===== config.mk =====
export PLATFORM = ihp-sg13g2
export DESIGN_NAME = checkpoint_ctrl
export DESIGN_NICKNAME = d
export VERILOG_FILES = /design/src/rtl/core_types_pkg.sv /design/src/rtl/checkpoint_younger_mask.sv /design/src/rtl/checkpoint_ctrl.sv
export SDC_FILE = /design/constraint.sdc
export NUM_CORES = 1
export LEC_CHECK = 0
export ABC_AREA = 1
export ABC_CLOCK_PERIOD_IN_PS = 1900
export BUFFER_PORTS_ARGS = -buffer_cell sg13g2_buf_2
export CAP_MARGIN = 20
export CORE_UTILIZATION = 55
export CTS_CLUSTER_SIZE = 7
export DETAILED_ROUTE_END_ITERATION = 7
export PLACE_DENSITY = 0.85
export SYNTH_ARGS = -nofsm -noshare
export SYNTH_HDL_FRONTEND = slang
export SYNTH_SLANG_ARGS = --single-unit

===== constraint.sdc =====
create_clock -name CLK -period 1.9 [get_ports CLK]
set_input_delay 0.095 -clock CLK [delete_from_list [all_inputs] [get_ports CLK]]
set_output_delay 0.095 -clock CLK [all_outputs]
set_load 0.01 [all_outputs]

===== src/rtl/core_types_pkg.sv =====
// ============================================================================
// Module      : core_types_pkg
// Description : Shared core types and sizes for the branch checkpoint logic.
// Revision    : 1.0 - initial release
// ============================================================================
`default_nettype none

package core_types_pkg;

    localparam int CHECKPOINT_COLUMNS     = 4;
    localparam int LOG_CHECKPOINT_COLUMNS = 2;
    localparam int LOG_ROB_DEPTH          = 5;

    typedef logic [LOG_CHECKPOINT_COLUMNS-1:0] checkpoint_column_t;
    typedef logic [LOG_ROB_DEPTH-1:0]          ROB_index_t;
    typedef logic [LOG_CHECKPOINT_COLUMNS:0]   checkpoint_count_t;

    typedef enum logic [1:0] {
        CKPT_FREE     = 2'd0,
        CKPT_ACTIVE   = 2'd1,
        CKPT_RESOLVED = 2'd2
    } checkpoint_state_t;

endpackage

`default_nettype wire


===== src/rtl/checkpoint_younger_mask.sv =====
// ============================================================================
// Module      : checkpoint_younger_mask
// Description : Circular mask of columns from start_column up to (not incl.)
//               tail_column. start == tail means the whole ring is squashed.
// Revision    : 1.0 - initial release
// ============================================================================
`default_nettype none

module checkpoint_younger_mask
    import core_types_pkg::*;
(
    input  logic [LOG_CHECKPOINT_COLUMNS-1:0] start_column,
    input  logic [LOG_CHECKPOINT_COLUMNS-1:0] tail_column,
    output logic [CHECKPOINT_COLUMNS-1:0]     squash_mask
);

    localparam checkpoint_count_t c_full_span = checkpoint_count_t'(CHECKPOINT_COLUMNS);

    checkpoint_column_t w_span;
    checkpoint_count_t  w_span_ext;

    // An ACTIVE start equal to tail can only happen when the ring is full,
    // so a zero distance stands for "every column".
    assign w_span     = tail_column - start_column;
    assign w_span_ext = (w_span == '0) ? c_full_span : {1'b0, w_span};

    genvar gi;
    generate
        for (gi = 0; gi < CHECKPOINT_COLUMNS; gi++) begin : g_mask
            checkpoint_column_t w_offset;
            assign w_offset        = checkpoint_column_t'(gi) - start_column;
            assign squash_mask[gi] = ({1'b0, w_offset} < w_span_ext);
        end
    endgenerate

endmodule

`default_nettype wire


===== src/rtl/checkpoint_ctrl.sv =====
// ============================================================================
// Module      : checkpoint_ctrl
// Description : Allocates, retires and squashes branch checkpoint columns as a
//               circular queue. Option macro: CHECKPOINT_CTRL_RETIRE_BYPASS_EN.
// Revision    : 1.0 - initial release
// ============================================================================
`default_nettype none

module checkpoint_ctrl
    import core_types_pkg::*;
(
    input  logic                              CLK,
    input  logic                              nRST,
    input  logic                              save_req_valid,
    input  logic [LOG_ROB_DEPTH-1:0]          save_req_ROB_index,
    output logic                              save_req_ready,
    output logic                              save_en,
    output logic [LOG_CHECKPOINT_COLUMNS-1:0] save_column,
    input  logic                              resolve_valid,
    input  logic [LOG_CHECKPOINT_COLUMNS-1:0] resolve_column,
    input  logic                              resolve_mispredict,
    output logic                              restore_en,
    output logic [LOG_CHECKPOINT_COLUMNS-1:0] restore_column,
    output logic [LOG_ROB_DEPTH-1:0]          restore_ROB_index,
    input  logic                              flush,
    output logic [LOG_CHECKPOINT_COLUMNS:0]   active_count
);

    checkpoint_state_t  r_state [CHECKPOINT_COLUMNS];
    ROB_index_t         r_rob_index [CHECKPOINT_COLUMNS];
    checkpoint_column_t r_head;
    checkpoint_column_t r_tail;
    checkpoint_count_t  r_active_count;

    checkpoint_state_t  w_state_next [CHECKPOINT_COLUMNS];
    ROB_index_t         w_rob_index_next [CHECKPOINT_COLUMNS];
    checkpoint_column_t w_head_next;
    checkpoint_column_t w_tail_next;
    checkpoint_count_t  w_count_next;

    logic w_resolve_active;
    logic w_mispredict;
    logic w_correct;
    logic w_retire;
    logic w_bypass;
    logic [CHECKPOINT_COLUMNS-1:0] w_squash_mask;

    assign w_resolve_active = resolve_valid && (r_state[resolve_column] == CKPT_ACTIVE);
    assign w_mispredict     = w_resolve_active && resolve_mispredict;
    assign w_correct        = w_resolve_active && !resolve_mispredict;
    assign w_retire         = (r_state[r_head] == CKPT_RESOLVED);

`ifdef CHECKPOINT_CTRL_RETIRE_BYPASS_EN
    // Full ring whose oldest column is retiring: hand that column straight over.
    assign w_bypass = w_retire && (r_head == r_tail);
`else
    assign w_bypass = 1'b0;
`endif

    assign restore_en        = w_mispredict && !flush;
    assign restore_column    = restore_en ? resolve_column : '0;
    assign restore_ROB_index = restore_en ? r_rob_index[resolve_column] : '0;

    assign save_req_ready = ((r_state[r_tail] == CKPT_FREE) || w_bypass) && !flush && !restore_en;
    assign save_en        = save_req_valid && save_req_ready;
    assign save_column    = r_tail;
    assign active_count   = r_active_count;

    checkpoint_younger_mask u_younger_mask (
        .start_column (resolve_column),
        .tail_column  (r_tail),
        .squash_mask  (w_squash_mask)
    );

    always_comb begin
        w_state_next     = r_state;
        w_rob_index_next = r_rob_index;
        w_head_next      = r_head;
        w_tail_next      = r_tail;
        w_count_next     = '0;

        if (flush) begin
            for (int i = 0; i < CHECKPOINT_COLUMNS; i++) begin
                w_state_next[i] = CKPT_FREE;
            end
            w_head_next = '0;
            w_tail_next = '0;
        end else if (restore_en) begin
            for (int i = 0; i < CHECKPOINT_COLUMNS; i++) begin
                if (w_squash_mask[i]) begin
                    w_state_next[i] = CKPT_FREE;
                end
            end
            w_tail_next = resolve_column;
            // A RESOLVED head is always older than the mispredicted column.
            if (w_retire) begin
                w_state_next[r_head] = CKPT_FREE;
                w_head_next          = r_head + 1'b1;
            end
        end else begin
            if (w_correct) begin
                w_state_next[resolve_column] = CKPT_RESOLVED;
            end
            if (w_retire) begin
                w_state_next[r_head] = CKPT_FREE;
                w_head_next          = r_head + 1'b1;
            end
            // Last so a bypassed head column ends up ACTIVE rather than FREE.
            if (save_en) begin
                w_state_next[r_tail]     = CKPT_ACTIVE;
                w_rob_index_next[r_tail] = save_req_ROB_index;
                w_tail_next              = r_tail + 1'b1;
            end
        end

        for (int i = 0; i < CHECKPOINT_COLUMNS; i++) begin
            if (w_state_next[i] != CKPT_FREE) begin
                w_count_next = w_count_next + checkpoint_count_t'(1);
            end
        end
    end

    always_ff @(posedge CLK) begin
        if (!nRST) begin
            for (int i = 0; i < CHECKPOINT_COLUMNS; i++) begin
                r_state[i]     <= CKPT_FREE;
                r_rob_index[i] <= '0;
            end
            r_head         <= '0;
            r_tail         <= '0;
            r_active_count <= '0;
        end else begin
            for (int i = 0; i < CHECKPOINT_COLUMNS; i++) begin
                r_state[i]     <= w_state_next[i];
                r_rob_index[i] <= w_rob_index_next[i];
            end
            r_head         <= w_head_next;
            r_tail         <= w_tail_next;
            r_active_count <= w_count_next;
        end
    end

endmodule

`default_nettype wire


Word-level counts from Yosys, hierarchy flattened
Cells that the tools add are included.
Widths: inputs -> output; s select.

operators by class
  reductions and logical operators = 22
  magnitude comparators = 10
  shifts and indexed selects = 0
  bitwise gates (word level) = 15
  equality and inequality tests = 2
  add/sub/neg operators = 10
  mux-type cells = 52
  $mul = 0
  div/mod/pow operators = 0

operators by type and width
  cell                 count
  $mux 8               10
  $mux 2               24
  $bwmux 20            1
  $mux 5               4
  $and 8x8->8          2
  $bmux 2 s2           3
  $demux 2 s2          3
  $lt 2x3->1           4
  $mux 3               4
  $bmux 5 s2           1
  $demux 5 s2          1
  $logic_and 1x1->1    10
  $reduce_bool 2->1    5
  $add 3x1->3 const B  3
  $ge 3x3->1 const B   3
  $lt 3x1->1 const B   3
  $not 2->3            3
  $and 4x4->4          2
  $not 4->4            2
  $not 8->8            1
  $or 4x4->4           2
  $add 2x1->2 const B  2
  $logic_not 2->1      2
  $sub 1x2->2 const A  2
  other kinds (9)      14

word-level totals
  register bits after elaboration = 35
  memories kept = 0
  RAM bits = 0
  bits of input ports = 13
  latch bits = 0
  ROM bits = 0

Longest topological paths before layout
Gate-level depths: netlist (run 1).

  depth in word-level cells = 26
  mapped depth = 19
  depth with buffers taken out = 18

Modules after synthesis
From an unflattened synthesis (run 1), not the netlist that was laid out.

unflattened totals
  cells, all modules = 303
  area total of the unflattened synthesis = 3964.1 µm²

modules (own cells, without submodules)
  module                   instances  cells an instance  area each (µm²)
  checkpoint_ctrl          1          278                3748.2
  checkpoint_younger_mask  1          25                 215.9

Worst setup path after synthesis (run 1)
No wires, ideal clock.

  kind = register to register
  from = register r_tail[0] (netlist: save_column[0])
  to = register r_active_count[0] (netlist: active_count[0])
  setup slack = 517 ps
  setup time = 121 ps
  clock period less this slack = 1383 ps
  arrival = 1262 ps
  cell stages (with the launch flop) = 15
  cells stage by stage = dfrbpq_1 inv_1 nand2_1 inv_1 a21oi_1 nor2b_1 nor2b_2 nand3_1 o21ai_1 nand2_1 nand2_2 nand3_1 nand3_1 nand2_1 nor2_1

on the way
  word-level cells in the longest chain between the ends = 19
  elaborated cells on any way between the ends = 51
  classes of those cells = 4 x add/sub; 6 x order compare; 26 x mux; 5 x bitwise; 10 x reduce/logical

ends and longest elaborated chain
  what                                            line                    text
  from (decl)                                     checkpoint_ctrl.sv:32   checkpoint_column_t r_tail;
  from (signal assigned)                          checkpoint_ctrl.sv:138  r_tail <= w_tail_next;
  $not 2->3 (not written as such) (*)             checkpoint_ctrl.sv:64   assign save_req_ready = ((r_state[r_tail] == CKPT_FREE) || w_bypass) && !flush && !restore_en;
  $bmux 2 s2 (*)                                  checkpoint_ctrl.sv:64
  $mux 2 (not written as such) (*) (2 in series)  checkpoint_ctrl.sv:64
  $logic_not 2->1 (*)                             checkpoint_ctrl.sv:64
  $logic_and 1x1->1 (*) (2 in series)             checkpoint_ctrl.sv:64
  named net save_req_ready                        checkpoint_ctrl.sv:16   output logic save_req_ready,
  $logic_and 1x1->1 (*)                           checkpoint_ctrl.sv:65   assign save_en = save_req_valid && save_req_ready;
  $mux 8 (*)                                      checkpoint_ctrl.sv:109  if (save_en) begin
  (+2 left out)                                   --
  $reduce_bool 2->1                               checkpoint_ctrl.sv:117  if (w_state_next[i] != CKPT_FREE) begin
  $mux 1                                          checkpoint_ctrl.sv:117
  $add 3x1->3                                     checkpoint_ctrl.sv:118  w_count_next = w_count_next + checkpoint_count_t'(1);
  $mux 3                                          checkpoint_ctrl.sv:117
  $add 3x1->3                                     checkpoint_ctrl.sv:118
  $mux 3                                          checkpoint_ctrl.sv:117
  $add 3x1->3                                     checkpoint_ctrl.sv:118
  $mux 3 (*)                                      checkpoint_ctrl.sv:117
  to (signal assigned)                            checkpoint_ctrl.sv:139  r_active_count <= w_count_next;
  to (decl)                                       checkpoint_ctrl.sv:33   checkpoint_count_t r_active_count;

Mark *: on every way through the listed nets, which the timed path passes. The rest lies on a longest branch. The select of a mux whose other input is x is not followed.
A chain may end at the register's enable or synchronous reset.

Worst setup path in the final report (run 1)
  from = register r_state[1] (netlist name)
  to = output port restore_ROB_index[1]

on the way
  word-level cells in the longest chain between the ends = 8

ends and longest elaborated chain
  what                                        line                    text
  from (decl)                                 checkpoint_ctrl.sv:29   checkpoint_state_t r_state [CHECKPOINT_COLUMNS];
  from (signal, indexed assignment)           checkpoint_ctrl.sv:134  r_state[i] <= w_state_next[i];
  $bmux 2 s2                                  checkpoint_ctrl.sv:48   assign w_resolve_active = resolve_valid && (r_state[resolve_column] == CKPT_ACTIVE);
  $mux 2 (not written as such) (2 in series)  checkpoint_ctrl.sv:48
  $eq 2x1->1                                  checkpoint_ctrl.sv:48
  $logic_and 1x1->1                           checkpoint_ctrl.sv:48
  $logic_and 1x1->1                           checkpoint_ctrl.sv:49   assign w_mispredict = w_resolve_active && resolve_mispredict;
  $logic_and 1x1->1                           checkpoint_ctrl.sv:60   assign restore_en = w_mispredict && !flush;
  $mux 5                                      checkpoint_ctrl.sv:62   assign restore_ROB_index = restore_en ? r_rob_index[resolve_column] : '0;
  to (decl)                                   checkpoint_ctrl.sv:24   output logic [LOG_ROB_DEPTH-1:0] restore_ROB_index,

Every way passes these cells. The select of a mux whose other input is x is not followed.

==> results of run 1 <==
-- layout make-up --
type / count / share of cell area
Clock buffer: 9 / 0.0293
Clock inverter: 5 / 0.00611
Inverter: 41 / 0.0513
Multi-Input combinational cell: 201 / 0.398
Sequential cell: 35 / 0.385
Tie cell: 35 / 0.0570
Timing Repair Buffer: 38 / 0.0729
-- metal layers --
metal,part of all wire,routed length (um),vias up,track usage
Metal3,0.44,3380,94,0.128
Metal4,0.079,604,0,0.00684
Metal5,0,0,-,0
Metal2,0.48,3700,921,0.199
Metal1,-,-,1092,-
-- cells by family after synthesis --
| logic type | Yosys count |
|---|---|
| buffers and inverters | 47 |
| other | 1 |
| and+or+nand+nor | 121 |
| AOI/OAI and AO/OA | 79 |
| xor gates and xnor gates | 1 |
| DFF | 35 |
-- cells in the final DEF (no fill, tap or decap) --
cell type,netlist,final
inv_1,38,43
a21oi_1,40,40
nand2_1,37,37
dfrbpq_1,35,35
tiehi,1,35
nor2_1,33,33
o21ai_1,27,27
buf_2,0,27
nand3_1,19,19
a22oi_1,11,11
buf_1,5,11
nand2_2,9,9
buf_4,0,9
nor2b_1,6,6
inv_2,3,3
nor2b_2,3,3
nand4_1,3,3
nor3_1,3,3
nor2_2,2,2
nand3b_1,2,2
nand2b_1,2,2
and3_1,1,1
a221oi_1,1,1
and2_1,1,1
xnor2_1,1,1
-- synthesized netlist by cell type (all sizes together) --
library cell / instances / area (sq um)
tiehi: 1 / 7.26
a22oi: 11 / 119
nand2b: 2 / 18.1
xnor2: 1 / 14.5
nor2b: 9 / 92.5
nand3b: 2 / 25.4
a221oi: 1 / 14.5
o21ai: 27 / 245
a21oi: 40 / 363
buf: 6 / 59.9
nand2: 46 / 367
nor2: 35 / 261
nor3: 3 / 27.2
inv: 41 / 229
dfrbpq: 35 / 1710
and2: 1 / 9.07
and3: 1 / 12.7
nand3: 19 / 172
nand4: 3 / 32.7
-- report_power, final --
part           internal, mW  switching, mW
Sequential             1.01        0.00624
Clock                 0.181          0.178
Combinational        0.0310         0.0644
-- critical path, stage by stage (launching register included) --
cell,delay (ns)
dfrbpq_1,0.21
nand3_1,0.06
nand3_1,0.09
nor2_1,0.11
nand3_1,0.18
nor2_1,0.26
inv_2,0.07
buf_1,0.16
a21oi_1,0.12
buf_2,0.11
-- flip-flops by register name, indices dropped and copies added (netlist names) --
register      cells
r_state           8
r_head            2
save_column       2
active_count      3
r_rob_index      20
-- per-stage QoR --
step / std cells / utilization / total power, mW
after floorplan: 318 / - / 1.09
after global placement: 350 / 0.656 / 1.12
after detailed placement: 350 / 0.656 / 1.12
after CTS: 364 / 0.680 / 1.48
after global routing: 364 / 0.680 / 1.52
final: 364 / 0.680 / 1.47
-- worst max-delay path by stage --
| stage | startpoint | end | slack (ns) | cells after the start |
|---|---|---|---|---|
| 5_1_grt | save_column[0] | active_count[0] | 0.03 | 14 |
| 2_1_floorplan | save_column[0] | active_count[0] | 0.52 | 14 |
| 4_1_cts | r_state[1] | restore_ROB_index[4] | 0.22 | 9 |
| 3_5_place_dp | resolve_column[1] | active_count[1] | 0.29 | 14 |
| 6_report | r_state[1] | restore_ROB_index[1] | 0.21 | 9 |
| 3_3_place_gp | resolve_column[1] | active_count[1] | 0.33 | 15 |
==> flow_summary.ini, run 1 <==
[run_status]
status = finished clean

[die]
num_rows = 21
core_area_sq_um = 6550
taps = 0
initial_core_util = 0.578
dieHeight_um = 118
dieArea_sq_um = 13900
boundaryPins = 28
die_w_um = 118

[synth]
netlist_area_sq_um = 3780
synthSimpleGateAreaFrac = 0.269
syn-instance-count = 284
synth.distinct_cells = 24
synth_compound_gate_area_share = 0.196
synth.avg_cell_area_sq_um = 13.3
yosysSeqAreaShare = 0.453
synthXorXnorAreaFrac = 0.00384
yosysWarnings = 1
synth.area.mux_share = 0
ys_seq_elements = 35
synth_comb_area_leader = simple AND/OR/NAND/NOR gates

[place]
place_area_sq_um = 4300
port_buffers = 27
finalWeightedCongestion = 0.536
hpwl_um = 6030
place_ws_ns = 0.292

[min_path]
hold_end = active_count[1]
hp-class = input port to flop
hold_start = nRST
hold_depth = 3

[routing]
vias = 2107
finalWirelength_um = 7690
wl_per_cell_um = 21.1
vias_per_cell = 5.79
ant_nets = 0
firstDrtPassIters = 4
drtIter0Drc = 136
drc = 0

[critical_path]
worstRegToRegCells = 13
cp.arrival_ns = 1.59
path_class = flop to primary output
crit_path_start_kind = flop
rrSetupSlack_ns = 0.26
rr_endpoint = active_count[0]
end_kind = primary output
r2r-start = save_column[1]
crit_fanout = 8
cp.required_ns = 1.80

[timing]
finalSetupViolCount = 0
fin_crit_sh = 0.889
slew_viol_final = 0
fin_setup_tns_ns = 0
setup_ws_ns = 0.210
hold_viol_final = 0
holdWs_ns = 0.0620
max-slew-margin-rel = 0.888
clock_skew_ns = 0.00462
drv_fanout = 0
max_freq_mhz = 592
worst_pin_slew_ns = 0.281
rsz0062_at_grt = false
layout_min_cycle_time_ns = 1.69

[power]
power.density_nw_per_um2 = 331
vdd_drop_max_v = 0.00229
p_leak_nw = 149

[clock_network]
h-tree-depth = 3
clkTransAtPathRegs_ns = 0.04
clock_sinks = 35
clock_latency_ns = 0.22
cts_setup_buffers = 0
cts_hold_buffers = 0
cts_tree = done
cts_buffer_depth = 2
cts_resized = 0
cts_made_buffers = 9
clockRootBuffer = buf_4

[final_layout]
fill_cells = 347
drive_gt1_frac = 0.146
multiInputGateArea_sq_um = 1770
area_delta_synth_final_pct = 17.7
nets = 374
antenna_cells = 0
ff_latch_area_sq_um = 1710
design_area_sq_um = 4450

[job]
maxCapViolations = 0

[global_routing]
grt_max_degree = 9
antenna_found_initial = 0
overflow = 0
grt_use_total = 0.0811
grt_pass1_vias = 2148
grt_pass1_wl_um = 12600
(Power assumes the default switching activity.)
==> inputs of run 2 (changes only) <==
--- a/config.mk
+++ b/config.mk
@@ -16,3 +16,4 @@
 export SYNTH_ARGS = -nofsm -noshare
 export SYNTH_HDL_FRONTEND = slang
 export SYNTH_SLANG_ARGS = --single-unit
+export TNS_END_PERCENT = 100
==> constraint.sdc (replaced) <==
create_clock -name CLK -period 1.9 [get_ports CLK]
set_input_delay 0.19 -clock CLK [delete_from_list [all_inputs] [get_ports CLK]]
set_output_delay 0.19 -clock CLK [all_outputs]
set_load 0.01 [all_outputs]
==> flow_summary.ini, run 2 (synthesized netlist as in run 1, its figures left out) <==
[power]
total_power_mw = 1.47
switchingPower_mw = 0.244
p_leak_nw = 147
switching_share = 0.166
vdd_drop_max_v = 0.00348
pwr-share-clk = 0.241
power_frac_seq = 0.694
power.density_nw_per_um2 = 329
p_comb_frac = 0.065
internal-power_mw = 1.23

[routing]
vias_per_cell = 5.84
ant_nets = 0
firstDrtPassIters = 4
wl_per_cell_um = 20.5
finalWirelength_um = 7480
drc = 0
drtIter0Drc = 140
vias = 2131

[timing]
rsz0062_at_grt = false
max_freq_mhz = 589
fin_setup_tns_ns = 0
drv_fanout = 0
finalSetupViolCount = 0
hold_viol_final = 0
max-slew-margin-rel = 0.875
slew_viol_final = 0
worst_pin_slew_ns = 0.313
fin_crit_sh = 0.893
layout_min_cycle_time_ns = 1.70
clock_skew_ns = 0.00494

[die]
dieArea_sq_um = 13900
boundaryPins = 28
dieHeight_um = 118
initial_core_util = 0.578
die_w_um = 118
num_rows = 21
taps = 0
core_area_sq_um = 6550

[final_layout]
layout_commonest_cell = inv_1
design_area_sq_um = 4460
largest_register = r_rob_index
antenna_cells = 0
nets = 375
area_delta_synth_final_pct = 17.9
final_cell_mix = inv_1, a21oi_1, nand2_1
drive_gt1_frac = 0.145
largest_reg_flops = 20

[clock_network]
clockRootBuffer = buf_4
cts_made_buffers = 9
cts_resized = 0
clock_latency_ns = 0.22
h-tree-depth = 3
cts_setup_buffers = 0
clkTransAtPathRegs_ns = 0.04
cts_buffer_depth = 2
cts_tree = done
clock_sinks = 35
cts_hold_buffers = 0

[place]
place_area_sq_um = 4300
finalWeightedCongestion = 0.496
port_buffers = 27
hpwl_um = 5840

[critical_path]
r2r-start = save_column[1]
end_kind = flop
rr_endpoint = active_count[1]
crit_start = save_column[1]
cp.arrival_ns = 1.80
crit_chain = nor2_1, o21ai_1, nand3_1, nor2b_1, nor2b_2, nand2_2, nor2_1, o21ai_1, nand2_1, nand4_1, nand2_1, a21oi_1
path_class = flop to flop
rrSetupSlack_ns = 0.20
critical_path.max_stage_delay_ns = 0.26
cp.required_ns = 2.00
cp_slowest_cell = dfrbpq_1
crit_fanout = 8
worstRegToRegCells = 12
crit_path_start_kind = flop

[global_routing]
grt_use_total = 0.0785
overflow = 0
antenna_found_initial = 0
grt_pass1_wl_um = 12200
grt_max_degree = 9
grt_pass1_vias = 2191

[min_path]
hp-class = input port to flop
hold_start = nRST
hold_end = active_count[1]
hold_depth = 3

[job]
maxCapViolations = 0

[run_status]
status = finished clean
run 2: changes by cell type in the layout (fill, tap and decap cells not counted):
cell   change
buf_1      +1
run 2: power by group through the flow:
stage	logic [mW]	clock network, mW	registers (mW)
finish	0.0958	0.355	1.02
global route	0.108	0.397	1.02
CTS	0.0936	0.366	1.02
detailed placement	0.0931	0	1.03
global placement	0.0908	0	1.03
floorplan	0.0629	0	1.03
run 2: worst max-delay path by stage:
| stage | to | slack (ns) | depth (start not counted) |
|---|---|---|---|
| after floorplan | active_count[0] | 0.49 | 16 |
| after global placement | active_count[1] | 0.24 | 16 |
| after detailed placement | active_count[1] | 0.21 | 16 |
| after CTS | active_count[1] | 0.26 | 12 |
| after global routing | restore_column[0] | 0.05 | 8 |
| final | active_count[1] | 0.20 | 12 |
run 2: layer usage:
layer | up-vias | routed length [um] | GRT usage
Metal1 | 1091 | - | -
Metal2 | 934 | 3490 | 0.189
Metal3 | 104 | 3310 | 0.125
Metal4 | 2 | 677 | 0.00854
Metal5 | - | 0 | 0
run 2: area by class of cell:
cell class                      instances  area, sq um
Clock buffer                            9          131
Clock inverter                          5         27.2
Fill cell                             349         2090
Inverter                               41          229
Multi-Input combinational cell        201         1770
Sequential cell                        35         1710
Tie cell                               35          254
Timing Repair Buffer                   39          332
run 2: through the flow:
stage | util | setup WS (ns) | std cells | hold WS [ns]
global placement | 0.657 | 0.239 | 351 | 0.322
floorplan | - | 0.491 | 318 | 0.307
global route | 0.681 | 0.0479 | 365 | 0.149
CTS | 0.681 | 0.257 | 365 | 0.144
finish | 0.681 | 0.202 | 365 | 0.156
detailed placement | 0.657 | 0.213 | 351 | 0.324
run 2: worst max-delay path: cells and delay by family (launching register included):
kind / cells / cell delay, ns
compound gates: 3 / 0.23
simple gates: 9 / 1.08
flops: 1 / 0.26
==> inputs of run 3 (changes only) <==
--- a/config.mk
+++ b/config.mk
@@ -12,7 +12,7 @@
 export CORE_UTILIZATION = 55
 export CTS_CLUSTER_SIZE = 7
 export DETAILED_ROUTE_END_ITERATION = 7
-export PLACE_DENSITY = 0.85
+export PLACE_DENSITY_LB_ADDON = 0.12
 export SYNTH_ARGS = -nofsm -noshare
 export SYNTH_HDL_FRONTEND = slang
 export SYNTH_SLANG_ARGS = --single-unit
==> flow_summary.ini, run 3 (synthesized netlist as in run 1, its figures left out) <==
[global_routing]
use_metal3 = 0.131
grt_pass1_vias = 2109
grt_use_total = 0.0775
antenna_found_initial = 0
grt_util_metal2 = 0.186
overflow = 0
use_metal4 = 0
grt_pass1_wl_um = 12200
grt_max_degree = 9
grt.busiest_layer = Metal2

[timing]
worst_pin_slew_ns = 0.223
finalSetupViolCount = 0
drv_fanout = 0
layout_min_cycle_time_ns = 1.66
clock_skew_ns = 0.00321
max-slew-margin-rel = 0.911
slew_viol_final = 0
hold_viol_final = 0
max_freq_mhz = 602
rsz0062_at_grt = false
fin_setup_tns_ns = 0
fin_crit_sh = 0.875

[routing]
vias_per_cell = 5.72
drtIter0Drc = 100
ant_nets = 0
firstDrtPassIters = 4
vias = 2082
drc = 0
wl_per_cell_um = 20.4
finalWirelength_um = 7440

[critical_path]
path_class = flop to flop
crit_chain = inv_1, nor2_1, o21ai_1, nand3_1, nor2b_1, nor2b_2, nand2_2, nor2_1, o21ai_1, nand2_1, nand4_1, nand2_1, a21oi_1
rr_endpoint = active_count[1]
end_kind = flop
critical_path.max_stage_delay_ns = 0.23
crit_fanout = 5
cp.arrival_ns = 1.76
critPathTopFamily = simple AND/OR/NAND/NOR gates
crit_start = save_column[0]
r2r-start = save_column[0]
worst-path-buf-inv = 1
cp_num_cells = 13
rrSetupSlack_ns = 0.24
worstRegToRegCells = 13
crit_path_start_kind = flop
cp_slowest_cell = dfrbpq_1
endpoint = active_count[1]
cp.required_ns = 2.00

[job]
maxCapViolations = 0

[power]
pwr-share-clk = 0.240
switching_share = 0.165
internal-power_mw = 1.23
power.density_nw_per_um2 = 329
power_frac_seq = 0.695
vdd_drop_max_v = 0.00822
p_comb_frac = 0.066
switchingPower_mw = 0.242
p_leak_nw = 147

[clock_network]
clkTransAtPathRegs_ns = 0.04
cts_tree = done
cts_hold_buffers = 0
cts_setup_buffers = 0
cts_made_buffers = 9
clockRootBuffer = buf_4
clock_sinks = 35
cts_buffer_depth = 2
h-tree-depth = 3
clock_latency_ns = 0.22

[final_layout]
layout_commonest_cell = inv_1
layout.cells.non_filler = 364
antenna_cells = 0
largest_register = r_rob_index
final_cell_mix = inv_1, a21oi_1, nand2_1
fill_cells = 355
area_delta_synth_final_pct = 17.8
drive_gt1_frac = 0.148
largest_reg_flops = 20
nets = 374

[place]
port_buffers = 27
post-place-cells = 350
hpwl_um = 5950
finalWeightedCongestion = 0.484

[die]
taps = 0
die_w_um = 118
boundaryPins = 28
initial_core_util = 0.578
num_rows = 21
dieArea_sq_um = 13900
core_area_sq_um = 6550
dieHeight_um = 118

[run_status]
status = finished clean

[min_path]
hp-class = input port to flop
## run 3: cell types whose count changed in the layout (fill, tap and decap cells not counted), sizes merged
cell | before | now
buf | 48 | 47
## run 3: area by class of cell
cell class,instances,area (sq um),share of cell area
clock inverter,5,27.2,0.00611
timing repair buffer,38,325,0.0729
inverter,41,229,0.0513
sequential,35,1710,0.385
clock buffer,9,131,0.0293
multi-input combinational,201,1780,0.399
tie,35,254,0.0570
## run 3: power groups by stage
stage | combinational [mW] | clock (mW) | sequential [mW]
CTS | 0.0940 | 0.362 | 1.02
global placement | 0.0921 | 0 | 1.03
finish | 0.0965 | 0.351 | 1.02
detailed placement | 0.0936 | 0 | 1.03
floorplan | 0.0629 | 0 | 1.03
global route | 0.109 | 0.397 | 1.02
## run 3: layer usage
metal   part of all wire  wire length, um  vias up
Metal1                 -                -     1090
Metal2              0.49             3640      928
Metal3              0.47             3510       59
Metal4             0.034              256        5
Metal5            0.0044               33        -
## run 3: stage by stage
| stage | total power, mW | hold slack (ns) | area (sq um) | worst slack (ns) | util |
|---|---|---|---|---|---|
| final | 1.47 | 0.165 | 4460 | 0.238 | 0.680 |
| after global routing | 1.52 | 0.155 | 4460 | 0.0354 | 0.680 |
| after CTS | 1.47 | 0.157 | 4450 | 0.189 | 0.680 |
| after detailed placement | 1.12 | 0.323 | 4300 | 0.271 | 0.656 |
| after global placement | 1.12 | 0.324 | 4300 | 0.287 | 0.656 |
| after floorplan | 1.09 | 0.307 | 4030 | 0.491 | - |
## run 3: tightest hold or removal path: stages
cell and delay, ns:
buf_2 0.08, nand2_1 0.04, nor2_1 0.03
## run 3: repair_timing
item                                   in CTS  in global routing
endpoints found under the hold margin       0                  0
setup endpoints to repair                   0                  2
resized for setup                           0                  1
## run 3: worst min-delay path by stage
stage               startpoint  cells past startpoint  slack [ns]               to
2_1_floorplan  r_rob_index[17]                      2        0.31  r_rob_index[17]
3_3_place_gp   r_rob_index[16]                      2        0.32  r_rob_index[16]
3_5_place_dp   r_rob_index[17]                      2        0.32  r_rob_index[17]
4_1_cts                   nRST                      3        0.16  active_count[0]
5_1_grt                   nRST                      3        0.16  active_count[0]
6_report                  nRST                      3        0.16  active_count[0]
